--- config.mk ---
export PLATFORM = ihp-sg13g2
export DESIGN_NAME = spi_regbank
export DESIGN_NICKNAME = d
export VERILOG_FILES = /design/src/rtl/spi_regbank_pkg.sv /design/src/rtl/spi_sync_edge.sv /design/src/rtl/spi_regbank.sv
export SDC_FILE = /design/constraint.sdc
export NUM_CORES = 1
export LEC_CHECK = 0
export BUFFER_PORTS_ARGS = -buffer_cell sg13g2_buf_4
export CAP_MARGIN = 20
export CORE_ASPECT_RATIO = 0.5
export CORE_UTILIZATION = 58
export CTS_CLUSTER_DIAMETER = 150
export DETAILED_ROUTE_END_ITERATION = 7
export PLACE_DENSITY = 0.78
export RECOVER_POWER = 50
export SLEW_MARGIN = 10
export SYNTH_ARGS = -nofsm -noshare
export SYNTH_HDL_FRONTEND = slang
export SYNTH_SLANG_ARGS = --single-unit
export TNS_END_PERCENT = 100
--- constraint.sdc ---
create_clock -name clk -period 2.1 [get_ports clk]
set_input_delay 0 -clock clk [delete_from_list [all_inputs] [get_ports clk]]
set_output_delay 0 -clock clk [all_outputs]
set_load 0.005 [all_outputs]
--- src/rtl/spi_regbank_pkg.sv ---
// rtl/spi_regbank_pkg.sv - shared types and constants for the SPI register bank
package spi_regbank_pkg;

    typedef enum logic [1:0] {
        ST_IDLE = 2'd0,
        ST_HDR  = 2'd1,
        ST_DATA = 2'd2
    } state_t;

    localparam logic OP_WRITE = 1'b1;
    localparam logic OP_READ  = 1'b0;

    localparam int ERR_CNT_W = 8;

endpackage

--- src/rtl/spi_sync_edge.sv ---
// rtl/spi_sync_edge.sv - multi-flop synchronizer with rise/fall detection
module spi_sync_edge #(
    parameter int   STAGES   = 2,
    parameter logic IDLE_VAL = 1'b0
) (
    input  logic clk,
    input  logic rst,
    input  logic din,
    output logic level,
    output logic rise,
    output logic fall
);

    logic [STAGES-1:0] sync_q, sync_d;
    logic              prev_q, prev_d;

    // shift the raw input through the chain; remember the last synchronized value
    always_comb begin
        sync_d = {sync_q[STAGES-2:0], din};
        prev_d = sync_q[STAGES-1];
    end

    // synchronizer and edge-history flops, reset to the line's idle level
    always_ff @(posedge clk) begin
        if (rst) begin
            sync_q <= {STAGES{IDLE_VAL}};
            prev_q <= IDLE_VAL;
        end else begin
            sync_q <= sync_d;
            prev_q <= prev_d;
        end
    end

    assign level = sync_q[STAGES-1];
    assign rise  = level & ~prev_q;
    assign fall  = ~level & prev_q;

endmodule

--- src/rtl/spi_regbank.sv ---
// rtl/spi_regbank.sv - SPI mode-0 peripheral giving burst access to a register bank
module spi_regbank
    import spi_regbank_pkg::*;
#(
    parameter int                ADDR_W      = 7,
    parameter int                DATA_W      = 8,
    parameter int                NUM_REGS    = 16,
    parameter int                SYNC_STAGES = 2,
    parameter logic [DATA_W-1:0] RESET_VAL   = '0
) (
    input  logic                         clk,
    input  logic                         rst,
    input  logic                         nCS,
    input  logic                         SCLK,
    input  logic                         COPI,
    output logic                         CIPO,
    output logic                         CIPO_oe,
    output logic [NUM_REGS*DATA_W-1:0]   reg_q,
    output logic [NUM_REGS-1:0]          wr_stb,
    output logic [ERR_CNT_W-1:0]         err_cnt
);

    localparam int CNT_W      = $clog2(ADDR_W + DATA_W + 1);
    localparam int IDX_W      = (NUM_REGS > 1) ? $clog2(NUM_REGS) : 1;
    localparam int SETTLE_MAX = SYNC_STAGES + 2;
    localparam int SETTLE_W   = $clog2(SETTLE_MAX + 1);

    logic cs_lvl, cs_rise, cs_fall;
    logic sclk_lvl, sclk_rise, sclk_fall;
    logic copi_lvl, copi_rise, copi_fall;

    spi_sync_edge #(.STAGES(SYNC_STAGES), .IDLE_VAL(1'b1)) u_sync_cs (
        .clk(clk), .rst(rst), .din(nCS), .level(cs_lvl), .rise(cs_rise), .fall(cs_fall));
    spi_sync_edge #(.STAGES(SYNC_STAGES), .IDLE_VAL(1'b0)) u_sync_sclk (
        .clk(clk), .rst(rst), .din(SCLK), .level(sclk_lvl), .rise(sclk_rise), .fall(sclk_fall));
    spi_sync_edge #(.STAGES(SYNC_STAGES), .IDLE_VAL(1'b0)) u_sync_copi (
        .clk(clk), .rst(rst), .din(COPI), .level(copi_lvl), .rise(copi_rise), .fall(copi_fall));

    state_t                state_q, state_d;
    logic [CNT_W-1:0]      bit_cnt_q, bit_cnt_d;
    logic [ADDR_W-1:0]     hdr_q, hdr_d;
    logic                  rw_q, rw_d;
    logic                  bad_q, bad_d;
    logic [ADDR_W-1:0]     addr_q, addr_d;
    logic [DATA_W-1:0]     wsr_q, wsr_d;
    logic [DATA_W-1:0]     rsr_q, rsr_d;
    logic                  skip_q, skip_d;
    logic [DATA_W-1:0]     regs_q [NUM_REGS];
    logic [DATA_W-1:0]     regs_d [NUM_REGS];
    logic [NUM_REGS-1:0]   wr_stb_q, wr_stb_d;
    logic [ERR_CNT_W-1:0]  err_q, err_d;
    logic [SETTLE_W-1:0]   settle_q, settle_d;
    logic                  armed_q, armed_d;

    logic [ADDR_W:0]       hdr_full;
    logic [ADDR_W-1:0]     hdr_addr, addr_next;
    logic                  hdr_bad;
    logic [DATA_W-1:0]     word;
    logic [IDX_W-1:0]      hidx, aidx, nidx;

    logic unused_sig;
    assign unused_sig = ^{sclk_lvl, copi_rise, copi_fall, wsr_q[DATA_W-1]};

    // After reset the nCS chain flushes from its idle value; a fall seen while it settles
    // belongs to a frame already in progress and must not start a new one.
    always_comb begin
        settle_d = settle_q;
        armed_d  = armed_q;
        if (settle_q != SETTLE_W'(SETTLE_MAX)) begin
            settle_d = settle_q + 1'b1;
        end else if (cs_lvl) begin
            armed_d = 1'b1;
        end
    end

    // frame decode, per-word commit/reload and end-of-frame error accounting
    always_comb begin
        hdr_full  = {hdr_q, copi_lvl};
        hdr_addr  = hdr_full[ADDR_W-1:0];
        hdr_bad   = ({1'b0, hdr_addr} >= (ADDR_W+1)'(NUM_REGS));
        addr_next = (addr_q == ADDR_W'(NUM_REGS-1)) ? '0 : addr_q + 1'b1;
        word      = {wsr_q[DATA_W-2:0], copi_lvl};
        hidx      = hdr_addr[IDX_W-1:0];
        aidx      = addr_q[IDX_W-1:0];
        nidx      = addr_next[IDX_W-1:0];

        state_d   = state_q;
        bit_cnt_d = bit_cnt_q;
        hdr_d     = hdr_q;
        rw_d      = rw_q;
        bad_d     = bad_q;
        addr_d    = addr_q;
        wsr_d     = wsr_q;
        rsr_d     = rsr_q;
        skip_d    = skip_q;
        regs_d    = regs_q;
        wr_stb_d  = '0;
        err_d     = err_q;

        case (state_q)
            ST_IDLE: begin
                if (cs_fall && armed_q) begin
                    state_d   = ST_HDR;
                    bit_cnt_d = '0;
                    hdr_d     = '0;
                    bad_d     = 1'b0;
                    rsr_d     = '0;
                    skip_d    = 1'b0;
                end
            end
            ST_HDR: begin
                if (sclk_rise) begin
                    if (bit_cnt_q == CNT_W'(ADDR_W)) begin
                        rw_d      = hdr_full[ADDR_W];
                        addr_d    = hdr_addr;
                        bad_d     = hdr_bad;
                        bit_cnt_d = '0;
                        state_d   = ST_DATA;
                        rsr_d     = hdr_bad ? '0 : regs_q[hidx];
                        skip_d    = 1'b1;
                    end else begin
                        hdr_d     = hdr_full[ADDR_W-1:0];
                        bit_cnt_d = bit_cnt_q + 1'b1;
                    end
                end
            end
            ST_DATA: begin
                if (sclk_rise) begin
                    wsr_d = word;
                    if (bit_cnt_q == CNT_W'(DATA_W-1)) begin
                        bit_cnt_d = '0;
                        addr_d    = addr_next;
                        if (rw_q == OP_WRITE && !bad_q) begin
                            regs_d[aidx]   = word;
                            wr_stb_d[aidx] = 1'b1;
                        end
                        // the fall that follows this rise must not consume the new MSB
                        rsr_d  = bad_q ? '0 : regs_q[nidx];
                        skip_d = 1'b1;
                    end else begin
                        bit_cnt_d = bit_cnt_q + 1'b1;
                    end
                end else if (sclk_fall) begin
                    if (skip_q) begin
                        skip_d = 1'b0;
                    end else begin
                        rsr_d = rsr_q << 1;
                    end
                end
            end
            default: state_d = ST_IDLE;
        endcase

        // a bit sampled in this same cycle has already been folded in above
        if (cs_rise && state_q != ST_IDLE) begin
            if (state_d == ST_HDR || bad_d || bit_cnt_d != '0) begin
                if (err_q != {ERR_CNT_W{1'b1}}) begin
                    err_d = err_q + 1'b1;
                end
            end
            state_d = ST_IDLE;
        end
    end

    // state, datapath and register-bank flops
    always_ff @(posedge clk) begin
        if (rst) begin
            state_q   <= ST_IDLE;
            bit_cnt_q <= '0;
            hdr_q     <= '0;
            rw_q      <= OP_READ;
            bad_q     <= 1'b0;
            addr_q    <= '0;
            wsr_q     <= '0;
            rsr_q     <= '0;
            skip_q    <= 1'b0;
            regs_q    <= '{default: RESET_VAL};
            wr_stb_q  <= '0;
            err_q     <= '0;
            settle_q  <= '0;
            armed_q   <= 1'b0;
        end else begin
            state_q   <= state_d;
            bit_cnt_q <= bit_cnt_d;
            hdr_q     <= hdr_d;
            rw_q      <= rw_d;
            bad_q     <= bad_d;
            addr_q    <= addr_d;
            wsr_q     <= wsr_d;
            rsr_q     <= rsr_d;
            skip_q    <= skip_d;
            regs_q    <= regs_d;
            wr_stb_q  <= wr_stb_d;
            err_q     <= err_d;
            settle_q  <= settle_d;
            armed_q   <= armed_d;
        end
    end

    for (genvar g = 0; g < NUM_REGS; g++) begin : g_regq
        assign reg_q[g*DATA_W +: DATA_W] = regs_q[g];
    end

    assign CIPO    = (state_q == ST_DATA) && (rw_q == OP_READ) && rsr_q[DATA_W-1];
    assign CIPO_oe = ~cs_lvl;
    assign wr_stb  = wr_stb_q;
    assign err_cnt = err_q;

endmodule

### Word-level counts from Yosys, hierarchy flattened

Cells that the tools add are included.

| word-level totals | value |
|---|---|
| register bits after elaboration | 202 |
| output and inout port bits | 154 |
| word-level logic and storage cells | 155 |

| operators by class | value |
|---|---|
| $add $sub $neg | 4 |
| order comparisons | 7 |
| eq/ne operators | 16 |
| muxes and demuxes | 49 |
| bitwise gates (word level) | 17 |
| reductions and logical operators | 28 |

Operators by type and width:

| operator | count |
|---|---|
| bitwise mux 128 bit | 1 |
| 2-to-1 mux 8 bit | 14 |
| binary-select mux 8 bit (select 4 bit) | 2 |
| 2-to-1 mux 7 bit | 8 |
| demux 8 bit (select 4 bit) | 1 |
| case mux 7 bit (2 select lines) | 2 |
| case mux 8 bit (3 select lines) | 1 |
| >= comparator 5 bit, second input constant | 3 |
| inverter 4 -> 5 bit | 3 |
| 2-to-1 mux 4 bit | 3 |
| inequality test 2 bit, second input constant | 6 |
| inequality test 3 bit, second input constant | 4 |
| AND reduction 4 bit | 3 |
| inverter 1 bit | 10 |
| 2-to-1 mux 1 bit | 9 |
| adder 8 x 1 -> 8 bit, second input constant | 1 |
| inequality test 8 bit, second input constant | 1 |
| case mux 4 bit (2 select lines) | 1 |
| adder 7 x 1 -> 7 bit, second input constant | 1 |
| == test 7 x 4 -> 1 bit, second input constant | 1 |
| >= comparator 7 x 5 -> 1 bit, second input constant | 1 |
| logical AND 1 bit | 7 |
| AND reduction 7 bit | 1 |
| 2-to-1 mux 2 bit | 3 |
| 24 further kinds | 34 |

### Longest topological paths before layout

Gate-level depths: netlist (run 1).

| logic depth | value |
|---|---|
| depth in word-level cells | 10 |
| depth in mapped cells | 10 |
| gate-level depth less buffers | 6 |

### By module

From an unflattened synthesis (run 1), not the netlist that was laid out.

| unflattened totals | value |
|---|---|
| cell total of the unflattened synthesis | 1257 |
| area, all modules | 20739.8 µm² |

By module, submodules not included:

| module | times used | cells an instance | area an instance (µm²) | sequential area each (µm²) |
|---|---|---|---|---|
| spi_regbank | 1 | 1230 | 20119.3 | 9356.9 |
| spi_sync_edge (u_sync_copi ...) | 2 | 9 | 210.5 | 147.0 |
| spi_sync_edge (u_sync_cs) | 1 | 9 | 199.6 | 147.0 |

### Least setup slack after synthesis (run 1)

OpenSTA, ideal clock, no wires.

| timing | value |
|---|---|
| kind | flip-flop to flip-flop |
| start point | register addr_q[0] |
| end point | register rsr_q[5] |
| arrival time | 1419 ps |
| path slack | 562 ps |
| stages on the path, launching flop included | 8 |
| buffers on the path | 2 |
| cell sequence | dfrbpq_1 buf_2 buf_1 mux4_1 mux2_1 a221oi_1 nand4_1 nor2b_1 |

| between the ends | value |
|---|---|
| word-level cells in the longest chain between the ends | 10 |

RTL lines:

| what | line | RTL |
|---|---|---|
| from (decl) | spi_regbank.sv:44 | `logic [ADDR_W-1:0] addr_q, addr_d;` |
| from (signal assigned) | spi_regbank.sv:188 | `addr_q <= addr_d;` |
| adder 7 x 1 -> 7 bit or == test 7 x 4 -> 1 bit (tied branches) | spi_regbank.sv:81 | `addr_next = (addr_q == ADDR_W'(NUM_REGS-1)) ? '0 : addr_q + 1'b1;` |
| 2-to-1 mux 7 bit (*) | spi_regbank.sv:81 |  |
| inverter 4 -> 5 bit (not written as such) (*) | spi_regbank.sv:138 | `rsr_d = bad_q ? '0 : regs_q[nidx];` |
| binary-select mux 8 bit (select 4 bit) (*) | spi_regbank.sv:138 |  |
| 2-to-1 mux 8 bit (not written as such) (*) (2 in a row) | spi_regbank.sv:138 |  |
| 2-to-1 mux 8 bit (*) | spi_regbank.sv:138 |  |
| 2-to-1 mux 8 bit (*) | spi_regbank.sv:130 | `if (bit_cnt_q == CNT_W'(DATA_W-1)) begin` |
| 2-to-1 mux 8 bit (*) | spi_regbank.sv:128 | `if (sclk_rise) begin` |
| case mux 8 bit (3 select lines) (*) | spi_regbank.sv:100 | `case (state_q)` |
| to (signal assigned) | spi_regbank.sv:190 | `rsr_q <= rsr_d;` |
| to (decl) | spi_regbank.sv:46 | `logic [DATA_W-1:0] rsr_q, rsr_d;` |

Mark *: on every way between the ends. The rest lies on a longest branch, timed or not. The select of a mux whose other input is x is not followed.
A chain may end at the register's enable or synchronous reset.

### Final worst setup path (run 1)

| timing | value |
|---|---|
| start point | register state_q[0] |
| end point | register regs_q (netlist bit reg_q[21]) |

| between the ends | value |
|---|---|
| word-level cells in the longest chain between the ends | 2 |

RTL lines:

| what | line | RTL |
|---|---|---|
| from (decl) | spi_regbank.sv:39 | `state_t state_q, state_d;` |
| from (signal assigned) | spi_regbank.sv:183 | `state_q <= state_d;` |
| == test 2 bit | spi_regbank.sv:100 |  |
| AND reduction 4 bit (no line) | n/a |  |
| to (signal assigned) | spi_regbank.sv:192 | `regs_q <= regs_d;` |
| to (decl) | spi_regbank.sv:48 | `logic [DATA_W-1:0] regs_q [NUM_REGS];` |

No other way between the ends.

==> metrics.md, run 1 <==
| Metric | Value |
|---|---|
| Clk sink count | `199` |
| Total power | `0.008803 W` |
| Total of max-cap violations | `0` |
| GRT Metal2 Usage | `32.15%` |
| CP max stage cell | `nand4_1` |
| Slew Viols, Final | `0` |
| Pins over their fanout limit | `1` |
| Initial antenna violation count | `0` |
| # H-tree levels | `5` |
| Post-CTS setup buffers | `0` |
| Core Region | `33,500 um2` |
| R2r worst-path depth | `7` |
| Worst Tran Pin Value | `0.5054 ns` |
| DRT iter0 DRCs | `712` |
| FF-to-FF setup slack | `0.21 ns` |
| Die width | `296.1 um` |
| CP Max Fanout | `8` |
| Pre-antenna DRT Iters | `5` |
| Initial core utilization | `59.00%` |
| Rows | `34` |
| PD cells | `349.0 nW/um2` |
| CP Data Arrival Time | `2.15 ns` |
| Share of cells above drive strength 1 | `5.420%` |
| Hold path cells | `3` |
| RR Endpoint | `reg_q[21]` |
| CTS tree | `done` |
| Synth Instances | `1,077` |
| Final Hold Fails | `0` |
| WL/cell | `31.52 um` |
| Vias | `9,470` |
| Violated checks | `fanout limit` |
| Area delta synth->final | `27.65%` |
| Slew margin rel. | `79.84%` |
| Crit path capture type | `flop` |
| Post-cts sizing count | `0` |
| FF-to-FF Start | `state_q[0]` |
| DRT Wirelength | `47,680 um` |
| Post-Syn Area | `19,760 um2` |
| Leakage power | `669.8 nW` |
| GRT Resource Usage Total | `12.77%` |
| Max IR drop VDD | `11,040 uV` |
| Crit-path max cell delay | `0.30 ns` |
| Mean Syn Cell Area | `18.35 um2` |
| Reg clk slew, reported paths | `0.03 ns` |
| Worst Hold Launch | `SCLK` |
| Antenna Violating Nets Remaining | `0` |
| Filler cells | `1,370` |
| WS Path Type | `reg -> reg` |
| DP Wirelength | `37,520 um` |
| Synth Flop Type | `dfrbpq_1` |
| First-pass GRT wire length | `72,120 um` |
| Fmax | `529.7 MHz` |
| Hold crit path type | `in -> reg` |
| Setup TNS | `0 ns` |
| Sequential fraction of the synthesis area | `49.33%` |
| GR peak layer | `Metal2` |
| TritonCTS buffer count | `49` |
| Distinct cell type count after synthesis | `35` |
| Root Driver | `buf_8` |
| Antenna diodes | `0` |
| Grt total ovfl | `0` |
| Status | `finished, violations left` |
| Worst-case clock skew | `0.008411 ns` |
| Clk buf depth | `3` |
| Vias/cell | `6.259` |
| Metal4 global-route usage | `0.3681%` |
| Clk Latency, worst-skew pair | `0.38 ns` |
| DRC | `0` |
| Final setup viols | `0` |
| WHS Endpoint | `u_sync_sclk.sync_q[0]` |
| N_taps | `0` |
| Final #Nets | `1,513` |
| CP cell instances | `nand2b_1 -> nor3_2 -> nand4_1 -> nor3_1 -> buf_1 -> mux2_1 -> and2_1` |
| Unrepaired setup endpoints after global routing | `no` |
| Yosys warns | `1` |
| Vias in the first global route | `9,398` |
| Req. time, crit path | `2.36 ns` |
| Metal3 usage | `20.11%` |
| Yosys reg bits | `199` |
| Final Wtd Congestion | `0.5280` |
| Crit share post-route | `89.90%` |
| Io pins | `159` |
| Die area | `49,000 um2` |
| Largest net degree at the start of global routing | `17` |
| I/O Buffers | `158` |
| Die Height | `165.5 um` |
| Tmin final | `1.888 ns` |
| Startpoint type of the worst setup path | `flop` |
## synthesized netlist by cell type (5+ instances only)
cell	number	area share, %
nand3b_1	5	0.32
nand2_2	5	0.28
mux4_1	65	13
mux2_1	59	5.4
nor2b_1	26	1.2
nor3_1	12	0.55
nand4_1	8	0.44
a22oi_1	15	0.82
a21oi_1	135	6.2
and3_1	9	0.58
dfrbpq_1	199	49
nor2_1	48	1.8
a221oi_1	9	0.66
o21ai_1	32	1.5
buf_2	16	0.73
nand2b_1	10	0.46
and2_1	48	2.2
nand3_1	31	1.4
nand2_1	215	7.9
buf_1	88	3.2
inv_1	12	0.33
## state kept, by name, indices dropped and copies added, names as in the netlist, 3 cells and up
name and flops:
err_cnt 8, rsr_q 8, wsr_q 7, wr_stb 16, hdr_q 7, addr_q 4
settle_q 3, bit_cnt_q 4, reg_q 128
## power by group
group          total, W  switching (W)  internal (W)
registers       0.00515     0.00000921       0.00514
logic          0.000173       0.000109     0.0000640
clock network   0.00348        0.00121       0.00227
## logic make-up (layout without fill, tap and decap cells)
| kind of cell | count (synthesis) | after routing | synth area share [%] |
|---|---|---|---|
| AO/OA/AOI/OAI | 193 | 193 | 9.279 |
| XOR/XNOR | 7 | 7 | 0.5142 |
| buffers and inverters | 120 | 358 | 4.682 |
| flip-flops | 199 | 199 | 49.33 |
| multiplexers | 124 | 124 | 17.95 |
| other | 1 | 199 | 0.03673 |
| AND/OR/NAND/NOR | 433 | 433 | 18.21 |
## timing repair
item | 4_1_cts | 5_1_grt
endpoints found under the hold margin | 23 | 0
setup endpoints to repair | 0 | 0
hold buffers | 4 | 0
## final cells by class
cell class	count	area (um2)	area share, %
sequential	199	9749	38.64
multi-input combinational	757	9081	36.00
timing repair buffer	290	3346	13.26
clock buffer	49	1504	5.962
tie	199	1444	5.725
inverter	12	65.32	0.2589
clock inverter	7	38.10	0.1510
## routing by layer
metal	vias up	wire, um
Metal4	6	2370
Metal5	-	78
Metal1	4654	-
Metal2	4441	24020
Metal3	369	21220
## placed cells by master (no fill, tap or decap), types with 8 or more instances in the layout
master	netlist	routed
o21ai_1	32	32
nand2b_1	10	10
buf_2	16	14
buf_8	2	35
inv_1	12	19
a22oi_1	15	15
and3_1	9	9
dlygate4sd2_1	0	152
nor2b_1	26	26
nand2_1	215	215
buf_16	0	16
buf_1	88	112
nand4_1	8	8
nor2_1	48	48
mux4_1	65	65
a21oi_1	135	135
nor3_1	12	12
and2_1	48	48
dfrbpq_1	199	199
tiehi	1	199
mux2_1	59	59
a221oi_1	9	9
nand3_1	31	31
## critical path: cells and delay by family (launching register included)
| kind | cells | cell delay (ns) |
|---|---|---|
| buffers and inverters | 1 | 0.24 |
| AND/OR/NAND/NOR | 5 | 1.10 |
| flip-flops | 1 | 0.21 |
| multiplexers | 1 | 0.22 |
## per-stage QoR
stage / hold WS [ns] / setup WS, ns / util [%] / area, um2 / cells
floorplan: 0.09013 / 0.5622 / - / 21200 / 1275
global placement: 0.1559 / 0.3519 / 70.56 / 23630 / 1453
detailed placement: 0.1562 / 0.2856 / 70.56 / 23630 / 1453
CTS: 0.1376 / 0.2522 / 75.35 / 25240 / 1513
global route: 0.1408 / 0.1144 / 75.31 / 25230 / 1513
finish: 0.1611 / 0.2121 / 75.31 / 25230 / 1513
## worst max path at each step
| stage | start | end | depth (start not counted) |
|---|---|---|---|
| 3_3_place_gp | bit_cnt_q[2] | rsr_q[5] | 8 |
| 6_report | state_q[0] | reg_q[21] | 7 |
| 4_1_cts | state_q[0] | reg_q[21] | 7 |
| 3_5_place_dp | state_q[0] | reg_q[18] | 7 |
| 2_1_floorplan | addr_q[0] | rsr_q[5] | 7 |
| 5_1_grt | state_q[0] | reg_q[21] | 7 |
No activity file was read; power rests on OpenSTA's default activity.
==> run 2: changes to the inputs <==
--- a/config.mk
+++ b/config.mk
@@ -5,7 +5,7 @@
 export SDC_FILE = /design/constraint.sdc
 export NUM_CORES = 1
 export LEC_CHECK = 0
-export BUFFER_PORTS_ARGS = -buffer_cell sg13g2_buf_4
+export BUFFER_PORTS_ARGS = -buffer_cell sg13g2_buf_2
 export CAP_MARGIN = 20
 export CORE_ASPECT_RATIO = 0.5
 export CORE_UTILIZATION = 58
==> run 2 against run 1 <==
The flow still finishes with violations (fanout limit). Utilization shrank 3.4 points. Sequential cell count unchanged. Maximum frequency up 3.9%. Hold slack improved by 0.0021 ns. Sequential share of layout area increased by 1.8 points. Via count fell by 0.23%. Setup slack improved by 0.071 ns. Combinational power is essentially flat. Largest cell class unchanged.
==> metrics.md, run 2 (synthesized netlist as in run 1, its figures left out) <==
| Metric | Value |
|---|---|
| Status | `finished, violations left` |
| Violated checks | `fanout limit` |
| CP Data Arrival Time | `2.08 ns` |
| Reg clk slew, reported paths | `0.03 ns` |
| Worst path bufs/invs | `2` |
| Tmin final | `1.817 ns` |
| Max IR drop VDD | `5674 uV` |
| Hold path cells | `3` |
| Die area | `49,000 um2` |
| Top cell by count, worst path | `buf_1` |
| Total of max-cap violations | `0` |
| Final Non-Filler Cells | `1,511` |
| R2r worst-path depth | `8` |
| Largest net degree at the start of global routing | `17` |
| DP Wirelength | `37,380 um` |
| Hold crit path type | `in -> reg` |
| First-pass GRT wire length | `72,140 um` |
| Vias in the first global route | `9,494` |
| DRC | `0` |
| Leakage power | `709.8 nW` |
| Multi-input gate area | `9081 um2` |
| Sw frac | `14.94%` |
| Unrepaired setup endpoints after global routing | `no` |
| Vias/cell | `6.253` |
| Area delta synth->final | `21.82%` |
| Critical path depth | `8` |
| CP cell instances | `nand2b_1 -> nor3_2 -> nand4_1 -> buf_1 -> nor2b_1 -> buf_1 -> mux2_1 -> and2_1` |
| CP Max Fanout | `8` |
| CTS tree | `done` |
| Core Region | `33,500 um2` |
| Io pins | `159` |
| Final #Nets | `1,511` |
| N_taps | `0` |
| Crit path capture type | `flop` |
| Crit share post-route | `86.51%` |
| PD cells | `365.2 nW/um2` |
| GR peak layer | `Metal2` |
| Setup TNS | `0 ns` |
| Clk buf depth | `3` |
| Most common cell after layout, fill and taps aside | `buf_1` |
| Crit-path leading delay family | `simple AND/OR/NAND/NOR gates` |
| WL/cell | `31.65 um` |
| GRT Metal2 Usage | `32.32%` |
| Die Height | `165.5 um` |
| Req. time, crit path | `2.36 ns` |
| Clk Latency, worst-skew pair | `0.37 ns` |
| Sequential power share | `58.6%` |
| Antenna diodes | `0` |
| Pre-antenna DRT Iters | `5` |
| Share of cells above drive strength 1 | `5.295%` |
| Pins over their fanout limit | `1` |
| Grt total ovfl | `0` |
| Rows | `34` |
| WS Path Type | `reg -> reg` |
| I/O Buffers | `158` |
| # H-tree levels | `5` |
| Worst-case clock skew | `0.004092 ns` |
| DRT Wirelength | `47,830 um` |
| Startpoint type of the worst setup path | `flop` |
| Pint | `0.007478 W` |
| Slew margin rel. | `79.80%` |
| Fmax | `550.5 MHz` |
| Most frequent cells in the layout | `buf_1 (264), nand2_1 (215), dfrbpq_1 (199), tiehi (199), a21oi_1 (135)` |
| Final Wtd Congestion | `0.5250` |
| Filler cells | `1,549` |
| Max FFs per register | `128` |
| NetSw | `0.001314 W` |
| Worst Tran Pin Value | `0.5064 ns` |
| Final Hold Fails | `0` |
| Slew Viols, Final | `0` |
| Root Driver | `buf_8` |
| Final setup viols | `0` |
| Crit-path max cell delay | `0.31 ns` |
| FF+latch area | `9749 um2` |
| Initial antenna violation count | `0` |
| Vias | `9,448` |
| DRT iter0 DRCs | `676` |
| Metal3 usage | `19.95%` |
| GRT Resource Usage Total | `12.90%` |
| TritonCTS buffer count | `49` |
| Clock power share | `39.4%` |
| Initial core utilization | `59.00%` |
| Die width | `296.1 um` |
| CP max stage cell | `nor3_2` |
| Antenna Violating Nets Remaining | `0` |
| Post-CTS setup buffers | `0` |
| Combinational share of power | `2.0%` |
| Metal4 global-route usage | `0.3405%` |
| Clk sink count | `199` |
| Placed cells | `1,451` |
-- run 2: stage by stage --
step | hold slack, ns | power [W] | util, % | area, um2 | setup WS, ns
after global routing | 0.1273 | 0.008991 | 71.87 | 24080 | 0.1769
after floorplan | 0.09013 | 0.005321 | - | 21200 | 0.5622
after detailed placement | 0.1556 | 0.005357 | 67.89 | 22740 | 0.3654
final | 0.1632 | 0.008793 | 71.87 | 24080 | 0.2834
after global placement | 0.1556 | 0.005355 | 67.89 | 22740 | 0.4121
after CTS | 0.1384 | 0.008789 | 72.68 | 24350 | 0.3349
-- run 2: worst paths after layout --
path / end / slack, ns / start
worst max-delay path: reg_q[83] / 0.28 / state_q[0]
worst max register to register: reg_q[83] / 0.28 / state_q[0]
worst min-delay path: u_sync_cs.sync_q[0] / 0.16 / nCS
worst min register to register: u_sync_sclk.sync_q[1] / 0.26 / u_sync_sclk.sync_q[0]
-- run 2: worst reg2reg max path, stage by stage, from the launching register on --
cell and delay (ns):
dfrbpq_1 0.20, nand2b_1 0.23, nor3_2 0.31, nand4_1 0.19, buf_1 0.16, nor2b_1 0.10, buf_1 0.22, mux2_1 0.22
and2_1 0.08
-- run 2: final cells by class --
cell class | count | share of cell area, %
flip-flops and latches | 199 | 40.49
multi-input cells | 757 | 37.72
repair buffers | 288 | 9.111
clock buffers | 49 | 6.248
tie cells | 199 | 5.999
inverters | 12 | 0.2713
clock inverters | 7 | 0.1583
-- run 2: metal layers --
layer   part of all wire, %  up-vias  wire length [um]
Metal4                  4.6       26              2192
Metal5                  1.3        -               644
Metal2                   50     4396             24080
Metal1                    -     4649                 -
Metal3                   44      377             20910
-- run 2: power groups by stage --
stage / Clock (W) / Combinational, W / Sequential (W)
after global routing: 0.00365 / 0.000190 / 0.00515
after floorplan: 0 / 0.000126 / 0.00519
after CTS: 0.00347 / 0.000163 / 0.00515
after detailed placement: 0 / 0.000157 / 0.00520
after global placement: 0 / 0.000156 / 0.00520
final: 0.00347 / 0.000172 / 0.00515
-- run 2: repair_timing --
item,in CTS,in global routing
hold endpoints to repair,5,0
resized for setup,0,0
hold buffers,4,0
